**src/rtl/regfile_wb_arbiter.sv**
```systemverilog
// regfile_wb_arbiter
//   Round-robin arbiter that shares the lane register-file write port among
//   NUM_REQ write-back producers. It also keeps a pending-write scoreboard
//   that the index stage uses to stall RAW hazards.
//
//   clock, reset       : clock and asynchronous active-low reset
//   I_WB_Valid/Index/Data : per-requester write-back request (packed per r)
//   O_WB_Ready         : one-hot grant; a transfer happens on Valid & Ready
//   O_We/Index_Dst/Data : registered register-file write port (latency 1)
//   I_Issue/I_Issue_Dst : destination allocation from the index stage
//   I_Chk_V*/I_Chk_Idx* : source reads to check against the scoreboard
//   O_Stall            : RAW hazard on a checked source
//   O_Err              : sticky WAW-issue / orphan write-back error
module regfile_wb_arbiter #(
  parameter int unsigned NUM_REQ   = 3,
  parameter int unsigned NUM_ENTRY = 64,
  parameter int unsigned IDX_W     = 6,
  parameter int unsigned DATA_W    = 32
) (
  input  logic                        clock,
  input  logic                        reset,
  input  logic [NUM_REQ-1:0]          I_WB_Valid,
  input  logic [NUM_REQ*IDX_W-1:0]    I_WB_Index,
  input  logic [NUM_REQ*DATA_W-1:0]   I_WB_Data,
  output logic [NUM_REQ-1:0]          O_WB_Ready,
  output logic                        O_We,
  output logic [IDX_W-1:0]            O_Index_Dst,
  output logic [DATA_W-1:0]           O_Data,
  input  logic                        I_Issue,
  input  logic [IDX_W-1:0]            I_Issue_Dst,
  input  logic                        I_Chk_V1,
  input  logic [IDX_W-1:0]            I_Chk_Idx1,
  input  logic                        I_Chk_V2,
  input  logic [IDX_W-1:0]            I_Chk_Idx2,
  output logic                        O_Stall,
  output logic                        O_Err
);

  localparam int unsigned PTR_W = (NUM_REQ > 1) ? $clog2(NUM_REQ) : 1;

  logic [PTR_W-1:0]     ptr;
  logic [NUM_ENTRY-1:0] busy;

  logic                 gnt_v;
  logic [PTR_W-1:0]     gnt_idx;
  logic [NUM_REQ-1:0]   gnt_oh;
  int unsigned          cand;
  logic [PTR_W-1:0]     cand_idx;
  int unsigned          nxt;
  logic [PTR_W-1:0]     nxt_ptr;

  logic [IDX_W-1:0]     sel_idx;
  logic [DATA_W-1:0]    sel_data;

  logic [NUM_ENTRY-1:0] set_vec;
  logic [NUM_ENTRY-1:0] clr_vec;
  logic                 err_set;

  // Scan requesters starting at ptr, wrapping modulo NUM_REQ; first valid wins.
  always_comb begin
    gnt_v    = 1'b0;
    gnt_idx  = '0;
    gnt_oh   = '0;
    cand     = 0;
    cand_idx = '0;
    for (int unsigned k = 0; k < NUM_REQ; k++) begin
      cand = 32'(ptr) + k;
      if (cand >= NUM_REQ) cand = cand - NUM_REQ;
      cand_idx = PTR_W'(cand);
      if (!gnt_v && I_WB_Valid[cand_idx]) begin
        gnt_v            = 1'b1;
        gnt_idx          = cand_idx;
        gnt_oh[cand_idx] = 1'b1;
      end
    end
  end

  always_comb begin
    nxt = 32'(gnt_idx) + 1;
    if (nxt >= NUM_REQ) nxt = 0;
    nxt_ptr = PTR_W'(nxt);
  end

  assign sel_idx  = I_WB_Index[gnt_idx*IDX_W +: IDX_W];
  assign sel_data = I_WB_Data[gnt_idx*DATA_W +: DATA_W];

  // Grant is suppressed while reset is held so no requester sees a handshake
  // that the write port will never perform.
  assign O_WB_Ready = reset ? gnt_oh : '0;

  always_comb begin
    set_vec = '0;
    clr_vec = '0;
    if (I_Issue) set_vec[I_Issue_Dst] = 1'b1;
    if (O_We)    clr_vec[O_Index_Dst] = 1'b1;
  end

  // WAW issue, or a commit to an index that is neither busy nor being
  // allocated in the same cycle.
  assign err_set = (I_Issue & busy[I_Issue_Dst]) |
                   (O_We & ~busy[O_Index_Dst] & ~set_vec[O_Index_Dst]);

  assign O_Stall = (I_Chk_V1 & busy[I_Chk_Idx1]) | (I_Chk_V2 & busy[I_Chk_Idx2]);

  always_ff @(posedge clock or negedge reset) begin
    if (!reset) begin
      ptr         <= '0;
      busy        <= '0;
      O_We        <= 1'b0;
      O_Index_Dst <= '0;
      O_Data      <= '0;
      O_Err       <= 1'b0;
    end else begin
      O_We <= gnt_v;
      if (gnt_v) begin
        O_Index_Dst <= sel_idx;
        O_Data      <= sel_data;
        ptr         <= nxt_ptr;
      end
      // Set applied after clear so a same-cycle allocation wins.
      busy <= (busy & ~clr_vec) | set_vec;
      if (err_set) O_Err <= 1'b1;
    end
  end

endmodule

```
**config.mk**
```make
export PLATFORM = ihp-sg13g2
export DESIGN_NAME = regfile_wb_arbiter
export DESIGN_NICKNAME = d
export VERILOG_FILES = /design/src/rtl/regfile_wb_arbiter.sv
export SDC_FILE = /design/constraint.sdc
export NUM_CORES = 1
export LEC_CHECK = 0
export BUFFER_PORTS_ARGS = -buffer_cell sg13g2_buf_2
export CAP_MARGIN = 20
export CORE_ASPECT_RATIO = 1.75
export CORE_MARGIN = 22
export CORE_UTILIZATION = 57
export DETAILED_ROUTE_END_ITERATION = 8
export GPL_ROUTABILITY_DRIVEN = 0
export PLACE_DENSITY = 0.94
export SLEW_MARGIN = 5
export SYNTH_ARGS = -nofsm -noshare
export SYNTH_HDL_FRONTEND = slang
export SYNTH_SLANG_ARGS = --single-unit
```
**constraint.sdc**
```tcl
create_clock -name clock -period 1.9 [get_ports clock]
set_input_delay 0.38 -clock clock [delete_from_list [all_inputs] [get_ports clock]]
set_output_delay 0.38 -clock clock [all_outputs]
set_load 0.03 [all_outputs]
```
==> results of run 1 <==
[layer usage]
layer	up-vias	routed length [µm]
Metal1	3607	-
Metal2	3715	16810
Metal3	826	16220
Metal4	53	7861
Metal5	-	260
[stage by stage]
step	instance area, µm²	power [mW]	worst slack [ps]	utilization [%]	hold WS [ps]
after floorplan	13860	6.424	84.63	-	297.4
after global placement	15460	7.291	68.13	64.41	298.7
after detailed placement	15480	7.442	52.02	64.47	302.2
after CTS	16260	9.421	50.59	67.72	311.2
after global routing	16290	9.840	4.900	67.86	317.9
final	16290	9.550	52.97	67.86	306.8
[path summary, 6_finish.rpt]
| check | cells past startpoint | slack (ps) | end |
|---|---|---|---|
| worst max-delay path | 10 | 50 | O_Stall |
| worst min-delay path | 1 | 310 | O_Data[8] |
| worst max register to register | 8 | 250 | O_Err |
| worst min register to register | 1 | 310 | O_Data[8] |
| max in group asynchronous | 4 | 790 | busy[54] |
| min in group asynchronous | 1 | 350 | O_Data[20] |
[worst reg2reg max path: cells and delay by family (launching register included)]
family	cells	stage delay [ps]
and+or+nand+nor	2	370
buffers and inverters	2	340
AOI/OAI and AO/OA	3	300
DFF	1	260
muxes	1	260
[area by class of cell]
class                           count  area share (%)
Timing Repair Buffer              304           16.80
Clock inverter                      6          0.2005
Clock buffer                       17           4.600
Inverter                           15          0.5012
Sequential cell                   106           31.88
Multi-Input combinational cell    622           46.02
[logic make-up (layout without fill, tap and decap cells)]
family	count (synthesis)	after routing	synth area share, %
compound gates	237	237	17.07
xor+xnor	4	4	0.4189
simple gates	313	313	20.50
mux	68	68	16.10
buf+inv	100	342	8.444
flops	106	106	37.47
[registers in the layout, summed over array words and instances, names as in the netlist]
name	count
O_Index_Dst	6
O_Err	1
O_Data	32
busy	64
ptr	2
O_We	1
[cell usage in the layout (no fill, tap or decap), drive strengths merged, types with 24 or more instances in the layout]
cell	instances
a21o	39
a21oi	28
buf	321
dfrbpq	106
mux4	50
nand2	33
nand2b	29
nor2	130
nor2b	24
nor4	38
o21ai	149
[power by group through the flow]
stage	Sequential [mW]	Combinational, mW	Clock (mW)
2_1_floorplan	4.60	1.82	0
6_report	5.03	2.58	1.94
5_1_grt	5.05	2.76	2.02
4_1_cts	4.96	2.52	1.94
3_5_place_dp	4.97	2.47	0
3_3_place_gp	4.93	2.36	0
[what timing repair did]
item | CTS | global route
setup buffers | 0 | 2
gates resized for setup | 0 | 1
endpoints found under the setup margin | 0 | 1
==> impl_results.md, run 1 <==
- Port buffer count: 183
- Area grow syn2layout: 17.53%
- CTS buffer count: 17
- FILL cells: approximately 1,100
- Fraction of layout cells with a size suffix above 1: 23.93%
- Placed cells: about 1,000
- Clk slew on worst S/H paths: 30 ps
- Maximum VDD drop: 12,000 µV
- DRT iter0 DRCs: between 1,000 and 1,500
- Drt wl/cell: between 30 and 40 µm
- Worst Path Max Fanout: 7
- Failing checks: max-fanout violations
- Synth Net Count: a little under 1,000
- Max-fanout violation count: 1
- CTS root buf: buf_8
- Slew @ Worst Pin: between 400 and 500 ps
- List of most frequent post-synthesis cells: o21ai_1 (149), nor2_1 (119), dfrbpq_1 (106)
- GRT Metal2 Usage: roughly a third
- Synth Flop Type: dfrbpq_1
- Seq/Total Area, Yosys: 37.47%
- Synth area leaders: dfrbpq_1 (37%), mux4_1 (14%), o21ai_1 (9.8%)
- Switching power: 2.926 mW
- CP Launch Point: I_Chk_Idx1[0]
- # rows: 54
- Startpoint Class: primary input
- Final ANT Viol Nets: 0
- DR DRC count: 0
- Synthesized instance count: 828
- Syn_area_per_cell: 16.74 µm²
- Biggest area consumer among synthesized cells: dfrbpq_1
- PwrDens: a little under 600 nW/µm²
- Setup TNS Final: 0 ps
- Power Internal: 6.623 mW
- Metal3 Resource Use GR: around 18%
- # Max-Cap Violations: 0
- Synth top area share: about 37%
- I/O pin count: between 150 and 200
- Vias in the first global route: 7,695
- Initial antenna violation count: 0
- Antenna Cells: 0
- CP Buf/Inv Count: 4
- Register bit total from synthesis: 106
- Crit Path Category: primary input to output port
- Min Clock Period, post-route: 1847 ps
- Dpl hpwl: roughly 33,000 µm
- Hold_sp: O_Data[8]
- # Taps: 0
- Clk Latency, worst-skew pair: approximately 300 ps
- Final worst-path cycle share: a little over nine tenths
- Warnings from Yosys: 1
- Cell Chain, Critical Path: buf_2 -> buf_8 -> buf_2 -> mux4_1 -> nand2b_1 -> o21ai_1 -> a221oi_1 -> o21ai_1 -> nand4_1 -> buf_2
- Full die area: between 40,000 and 50,000 µm²
- Max Slew Vio Count: 0
- CTS Hold Bufs: 0
- Router iterations before antenna repair: 5
- Clock share of power: 20.3%
- Critical path arrival: 1470 ps
- H-tree levels: 4
- Overflow after GRT: 0
- Die extent in x: ~160 µm
- Multi-input logic area: around 7500 µm²
- Mapped Area: approximately 14,000 µm²
- Worst Skew: 11.57 ps
- Core footprint: 24,000 µm²
- CP max-delay cell: mux4_1
- Final wirelength: between 40,000 and 50,000 µm
- Sink Count: approximately 110
- Chip Height: roughly 250 µm
- Reg2reg start: O_Index_Dst[0]
- Hold violation count in the final report: 0
- Total global-route track usage: 13.66%
- CTS max path bufs: 2
- Most common cell in the netlist: o21ai_1
- Final Setup Violations: 0
- Netlist cell types: 37
- Sequential Power Share: 52.7%
- GR peak layer: Metal2
- Routed vias: a little over 8,000
- Crit-path most repeated cell: buf_2
- Hold Path Class: register to register
- First-pass GRT wire length: around 60,000 µm
- Outcome: finished with violations
- # nets final: approximately 1,200
- Critical Path RT: roughly 1500 ps
- Switching share of total power: ~31%
- RSZ-0062 raised after global routing: false
- CP max stage delay: approximately 220 ps
- Pleak: 612.9 nW
- Post-route insts no fill: between 1,000 and 1,500
- Fmax: 0.5414 GHz
- Initial core utilization: about 58%
- Register area: between 5000 and 6000 µm²
- Pin count of the biggest net entering global routing: 17
- CTS tree: built
- Metal4 Use GR: around 5.8%
- Family with the most delay on the worst path: buffers and inverters
- Via density: approximately 7.7
- Slew HR: 83.20%
- Critical Path End Type: output port
- Comb power frac: a little over a quarter
No activity file was read; power rests on OpenSTA's default activity.
==> run 2, diff against run 1 <==
--- a/config.mk
+++ b/config.mk
@@ -12,6 +12,7 @@
 export CORE_UTILIZATION = 57
 export DETAILED_ROUTE_END_ITERATION = 8
 export GPL_ROUTABILITY_DRIVEN = 0
+export MAX_ROUTING_LAYER = Metal4
 export PLACE_DENSITY = 0.94
 export SLEW_MARGIN = 5
 export SYNTH_ARGS = -nofsm -noshare
==> impl_results.md, run 2 (synthesis gave the netlist of run 1 again) <==
- Largest regs: busy (64), O_Data (32), O_Index_Dst (6)
- Clk Latency, worst-skew pair: 300 ps (about the same)
- Critical path arrival: 1460 ps (about the same)
- Final Setup Violations: 0 (unchanged)
- Post-DP Area: 15,480 µm² (unchanged)
- # Taps: 0 (unchanged)
- Die extent in x: 161.9 µm (unchanged)
- WL Metal3: 16,590 µm (+2.3%)
- Most frequent cells in the layout: buf_2 (198), o21ai_1 (149), nor2_1 (119)
- Setup TNS Final: 0 ps (unchanged)
- Full die area: 40,510 µm² (unchanged)
- Critical Path RT: 1520 ps (about the same)
- Post-route cell area: 16,290 µm² (unchanged)
- Fraction of layout cells with a size suffix above 1: 23.93% (unchanged)
- Critical Path End Type: output port
- DR DRC count: 0 (unchanged)
- Length of routed wiring on Metal2: 17,100 µm (+1.7%)
- Failing checks: max-fanout violations
- Hold violation count in the final report: 0 (unchanged)
- Router iterations before antenna repair: 5 (unchanged)
- RSZ-0062 raised after global routing: false
- Switching share of total power: 30.74% (+0.10 points)
- Post-route insts no fill: 1,070 (unchanged)
- Outcome: finished with violations
- PwrDens: 587.1 nW/µm² (+0.15%)
- Overflow after GRT: 0 (unchanged)
- Crit Path Category: primary input to output port
- Initial antenna violation count: 0 (unchanged)
- Largest reg by FF count: busy
- Clk slew on worst S/H paths: 30 ps (about the same)
- Power Internal: 6.623 mW (about the same)
- DRT iter0 DRCs: 997 (-3.0%)
- Most common cell after layout, fill and taps aside: buf_2
- Comb power frac: 27.0% (about the same)
- Vias in the first global route: 7,745 (+0.65%)
- Min Clock Period, post-route: 1839 ps (-8.318 ps)
- Placed cells: 1,045 (unchanged)
- I/O pin count: 184 (unchanged)
- # nets final: 1,206 (unchanged)
- Startpoint Class: primary input
- Hold Path Class: register to register
- First-pass GRT wire length: 60,290 µm (+0.27%)
- CTS buffer count: 17 (unchanged)
- Via density: 7.753 (+1.2%)
- Fmax: 0.5439 GHz (+0.45%)
- CTS max path bufs: 2 (unchanged)
- Port buffer count: 183 (unchanged)
- Initial core utilization: 57.74% (unchanged)
- Clock share of power: 20.3% (about the same)
- DR WL Metal4: 7633 µm (-2.9%)
- FILL cells: 1,081 (unchanged)
- Area grow syn2layout: 17.53% (unchanged)
- Chip Height: 250.3 µm (unchanged)
- Max Slew Vio Count: 0 (unchanged)
- # rows: 54 (unchanged)
- Dpl hpwl: 32,630 µm (unchanged)
- Max Used Layer: Metal4
- Sink Count: 106 (unchanged)
- Drt wl/cell: 38.61 µm (+0.41%)
- Antenna Cells: 0 (unchanged)
- Max-fanout violation count: 1 (unchanged)
- Sequential Power Share: 52.7% (about the same)
- Number of flip-flops in the largest register: 64 (unchanged)
- H-tree levels: 4 (unchanged)
- Final worst-path cycle share: 96.77% (-0.44 points)
- Slew HR: 82.27% (-0.94 points)
- Final Core Density: 67.86% (unchanged)
- Pleak: 612.9 nW (unchanged)
- Maximum VDD drop: 11,920 µV (-0.63%)
- CTS Hold Bufs: 0 (unchanged)
- CTS tree: built
- Worst Path Max Fanout: 7 (unchanged)
- Worst Skew: 11.99 ps (+0.4255 ps)
- Slew @ Worst Pin: 444.6 ps (+23.47 ps)
- # Max-Cap Violations: 0 (unchanged)
- Pin count of the biggest net entering global routing: 17 (unchanged)
- Routed vias: 8,296 (+1.2%)
- Total global-route track usage: 18.99% (+5.3 points)
- Core footprint: 24,000 µm² (unchanged)
- Switching power: 2.940 mW (+0.48%)
- Final ANT Viol Nets: 0 (unchanged)
- CTS root buf: buf_8
- Final wirelength: 41,320 µm (+0.41%)
-- run 2: metal layers --
metal / GRT usage (%) / up-vias
Metal5: - / -
Metal4: 5.758 / 0
Metal2: 33.14 / 3777
Metal3: 18.28 / 909
Metal1: - / 3610
-- run 2: power groups by stage --
| stage | combinational [mW] | sequential (mW) | clock [mW] |
|---|---|---|---|
| floorplan | 1.82 | 4.60 | 0 |
| global placement | 2.36 | 4.93 | 0 |
| detailed placement | 2.47 | 4.97 | 0 |
| CTS | 2.52 | 4.96 | 1.94 |
| global route | 2.76 | 5.05 | 2.03 |
| finish | 2.58 | 5.04 | 1.94 |
-- run 2: final timing paths --
path / start / endpoint / slack, ps / cells past startpoint
worst max-delay path: I_Chk_Idx1[0] / O_Stall / 60 / 10
worst min-delay path: O_Data[8] / O_Data[8] / 310 / 1
worst max register to register: O_Index_Dst[0] / O_Err / 250 / 8
worst min register to register: O_Data[8] / O_Data[8] / 310 / 1
max in group asynchronous: reset / busy[54] / 770 / 4
min in group asynchronous: reset / O_Data[20] / 350 / 1
-- run 2: per-stage QoR --
stage	setup WS (ps)	hold WS, ps	power [mW]
after floorplan	84.63	297.4	6.424
after global placement	68.13	298.7	7.291
after detailed placement	52.02	302.2	7.442
after CTS	50.59	311.2	9.421
after global routing	2.965	315.2	9.842
final	61.29	306.7	9.564
-- run 2: what timing repair did --
action	4_1_cts	5_1_grt
gates resized for setup	0	1
setup buffers	0	2
endpoints found under the setup margin	0	1
-- run 2: worst max-delay path, stage by stage --
cell and delay [ps]:
buf_2 100, buf_8 110, buf_2 110, mux4_1 220
nand2b_1 80, o21ai_1 50, a221oi_1 90, o21ai_1 60
nand4_1 110, buf_2 140
-- run 2: final cells by class --
cell class / count / area (µm²) / area share [%]
Clock buffer: 17 / 749.3 / 4.600
Timing Repair Buffer: 304 / 2736 / 16.80
Clock inverter: 6 / 32.66 / 0.2005
Multi-Input combinational cell: 622 / 7497 / 46.02
Sequential cell: 106 / 5193 / 31.88
Inverter: 15 / 81.65 / 0.5012
==> run 3, diff against run 2 <==
--- a/config.mk
+++ b/config.mk
@@ -7,13 +7,13 @@
 export LEC_CHECK = 0
 export BUFFER_PORTS_ARGS = -buffer_cell sg13g2_buf_2
 export CAP_MARGIN = 20
-export CORE_ASPECT_RATIO = 1.75
+export CORE_ASPECT_RATIO = 2
 export CORE_MARGIN = 22
-export CORE_UTILIZATION = 57
+export CORE_UTILIZATION = 51
 export DETAILED_ROUTE_END_ITERATION = 8
 export GPL_ROUTABILITY_DRIVEN = 0
 export MAX_ROUTING_LAYER = Metal4
-export PLACE_DENSITY = 0.94
+export PLACE_DENSITY = 0.9
 export SLEW_MARGIN = 5
 export SYNTH_ARGS = -nofsm -noshare
 export SYNTH_HDL_FRONTEND = slang
==> constraint.sdc (replaced) <==
create_clock -name clock -period 1.6 [get_ports clock]
set_input_delay 0.24 -clock clock [delete_from_list [all_inputs] [get_ports clock]]
set_output_delay 0.24 -clock clock [all_outputs]
set_load 0.03 [all_outputs]
==> impl_results.md, run 3 (synthesis gave the netlist of run 1 again) <==
- R2R cell count: 11 (+3)
- Comb power frac: 30.1% (+3.1 points)
- CTS Hold Bufs: 0 (unchanged)
- Setup TNS Final: -2.579 ps (-2.579 ps)
- Initial antenna violation count: 0 (unchanged)
- Most frequent cells in the layout: buf_2 (204), o21ai_1 (149), buf_1 (128)
- Overflow after GRT: 0 (unchanged)
- Critical Path End Type: output port
- Crit Path Category: primary input to output port
- Maximum VDD drop: 9564 µV (-20%)
- Via density: 7.447 (-3.9%)
- DR DRC count: 0 (unchanged)
- First-pass GRT wire length: 58,030 µm (-3.7%)
- Worst Skew: 8.388 ps (-3.603 ps)
- Initial core utilization: 51.75% (-6.0 points)
- Switching share of total power: 29.90% (-0.84 points)
- Largest reg by FF count: busy
- R2r endpoint: O_Err
- Place WS: 3.241 ps (-48.78 ps)
- Pin count of the biggest net entering global routing: 17 (unchanged)
- Fraction of layout cells with a size suffix above 1: 27.56% (+3.6 points)
- Full die area: 44,500 µm² (+9.8%)
- Length of routed wiring on Metal2: 17,150 µm (+0.29%)
- Sink Count: 106 (unchanged)
- Final wirelength: 40,380 µm (-2.3%)
- Reg2reg setup slack: 70 ps (-180 ps)
- PwrDens: 696.1 nW/µm² (+19%)
- Chip Height: 277.1 µm (+11%)
- Most common cell after layout, fill and taps aside: buf_2
- Total global-route track usage: 16.63% (-2.4 points)
- Switching power: 3.482 mW (+18%)
- Routed vias: 8,296 (unchanged)
- Reg2reg start: O_Index_Dst[0]
- Fmax: just over 0.6 GHz
- DRT iter0 DRCs: 759 (-24%)
- H-tree levels: 4 (unchanged)
- # Taps: 0 (unchanged)
- Failing checks: max-fanout violations, negative setup slack
- RSZ-0062 raised after global routing: true
- Antenna Cells: 0 (unchanged)
- # rows: 61 (+13%)
- Drt wl/cell: 36.24 µm (-6.1%)
- Pleak: 763.2 nW (+25%)
- I/O pin count: 184 (unchanged)
- Hold violation count in the final report: 0 (unchanged)
- Outcome: finished with violations
- Max-fanout violation count: 1 (unchanged)
- Min Clock Period, post-route: between 1500 and 2000 ps
- CTS tree: built
- Router iterations before antenna repair: 5 (unchanged)
- FILL cells: 1,291 (+19%)
- Total power: 11.64 mW (+22%)
- Slew @ Worst Pin: 324.8 ps (-119.8 ps)
- Die extent in x: 160.6 µm (-0.81%)
- Critical Path RT: 1360 ps (-160 ps)
- Max Slew Vio Count: 0 (unchanged)
- Clock share of power: 19.9% (-0.4 points)
- # nets final: 1,250 (+3.6%)
- Number of flip-flops in the largest register: 64 (unchanged)
- Clk slew on worst S/H paths: 30 ps (about the same)
- Post-route setup slack: -2.579 ps (-63.87 ps)
- Multi-input logic area: 7497 µm² (unchanged)
- CP Launch Point: I_Chk_Idx1[0]
- WHS: 200.3 ps (-106.5 ps)
- Slew HR: 87.05% (+4.8 points)
- Critical path arrival: 1360 ps (-100 ps)
- DR WL Metal4: 6883 µm (-9.8%)
- Core footprint: 26,780 µm² (+12%)
- Hold Path Class: primary input to register
- Final worst-path cycle share: 100.2%
- CTS max path bufs: 2 (unchanged)
- WL Metal3: 16,350 µm (-1.5%)
- Startpoint Class: primary input
- Final ANT Viol Nets: 0 (unchanged)
- # Max-Cap Violations: 0 (unchanged)
- Area grow syn2layout: 20.70%
- CTS buffer count: 17 (unchanged)
- CTS root buf: buf_8
- Dpl hpwl: 32,150 µm (-1.5%)
- Largest regs: busy (64), O_Data (32), O_Index_Dst (6)
- Crit path to: O_Stall
- Final Setup Violations: 1 (+1)
- Power Internal: 8.161 mW (+23%)
- Sequential Power Share: 50.0% (-2.7 points)
- Port buffer count: 183 (unchanged)
- Vias in the first global route: 7,687 (-0.75%)
- Worst Path Max Fanout: 6 (-1)
- Register area: 5265 µm² (+1.4%)
- Clk Latency, worst-skew pair: 300 ps (about the same)
## run 3: power by group through the flow
stage                     Clock (mW)  Sequential, mW  Combinational, mW
final                           2.31            5.83               3.51
after global routing            2.43            5.88               3.73
after CTS                       2.33            5.76               3.29
after detailed placement           0            5.81               3.04
after global placement             0            5.76               2.94
after floorplan                    0            5.47               2.16
## run 3: how the worst min path moves through the flow
stage,from,endpoint,slack (ps),depth (start not counted)
floorplan,busy[32],busy[32],300,2
global placement,O_Data[31],O_Data[31],300,1
detailed placement,O_Data[6],O_Data[6],300,1
CTS,I_WB_Data[28],O_Data[28],180,4
global route,I_WB_Data[25],O_Data[25],180,4
finish,I_WB_Data[27],O_Data[27],200,4
## run 3: worst max-delay path, stage by stage
cell	delay [ps]
buf_2	120
buf_2	150
mux4_1	240
mux4_1	180
mux2_1	140
nand3_1	50
nand4_1	110
buf_2	130
## run 3: layer usage
layer | track usage, % | part of all wire (%) | vias up
Metal1 | - | - | 3698
Metal2 | 29.25 | 42 | 3840
Metal3 | 16.27 | 40 | 758
Metal4 | 4.490 | 17 | 0
Metal5 | - | 0 | -
## run 3: area by class of cell
class                   count  area share [%]
multi-input cells         622           44.82
flip-flops and latches    106           31.48
repair buffers            348           18.55
clock buffers              17           4.479
inverters                  15          0.4881
clock inverters             6          0.1952
## run 3: timing repair
action                     in CTS  in global routing
setup buffers                  26                  9
resized for setup              32                 13
setup endpoints to repair       1                  3
pin swaps                       2                  6
## run 3: through the flow
step / utilization [%] / area, µm² / instances
after floorplan: - / 13860 / 828
after global placement: 58.16 / 15580 / 1056
after detailed placement: 58.16 / 15580 / 1056
after CTS: 62.00 / 16610 / 1105
after global routing: 62.46 / 16730 / 1114
final: 62.46 / 16730 / 1114
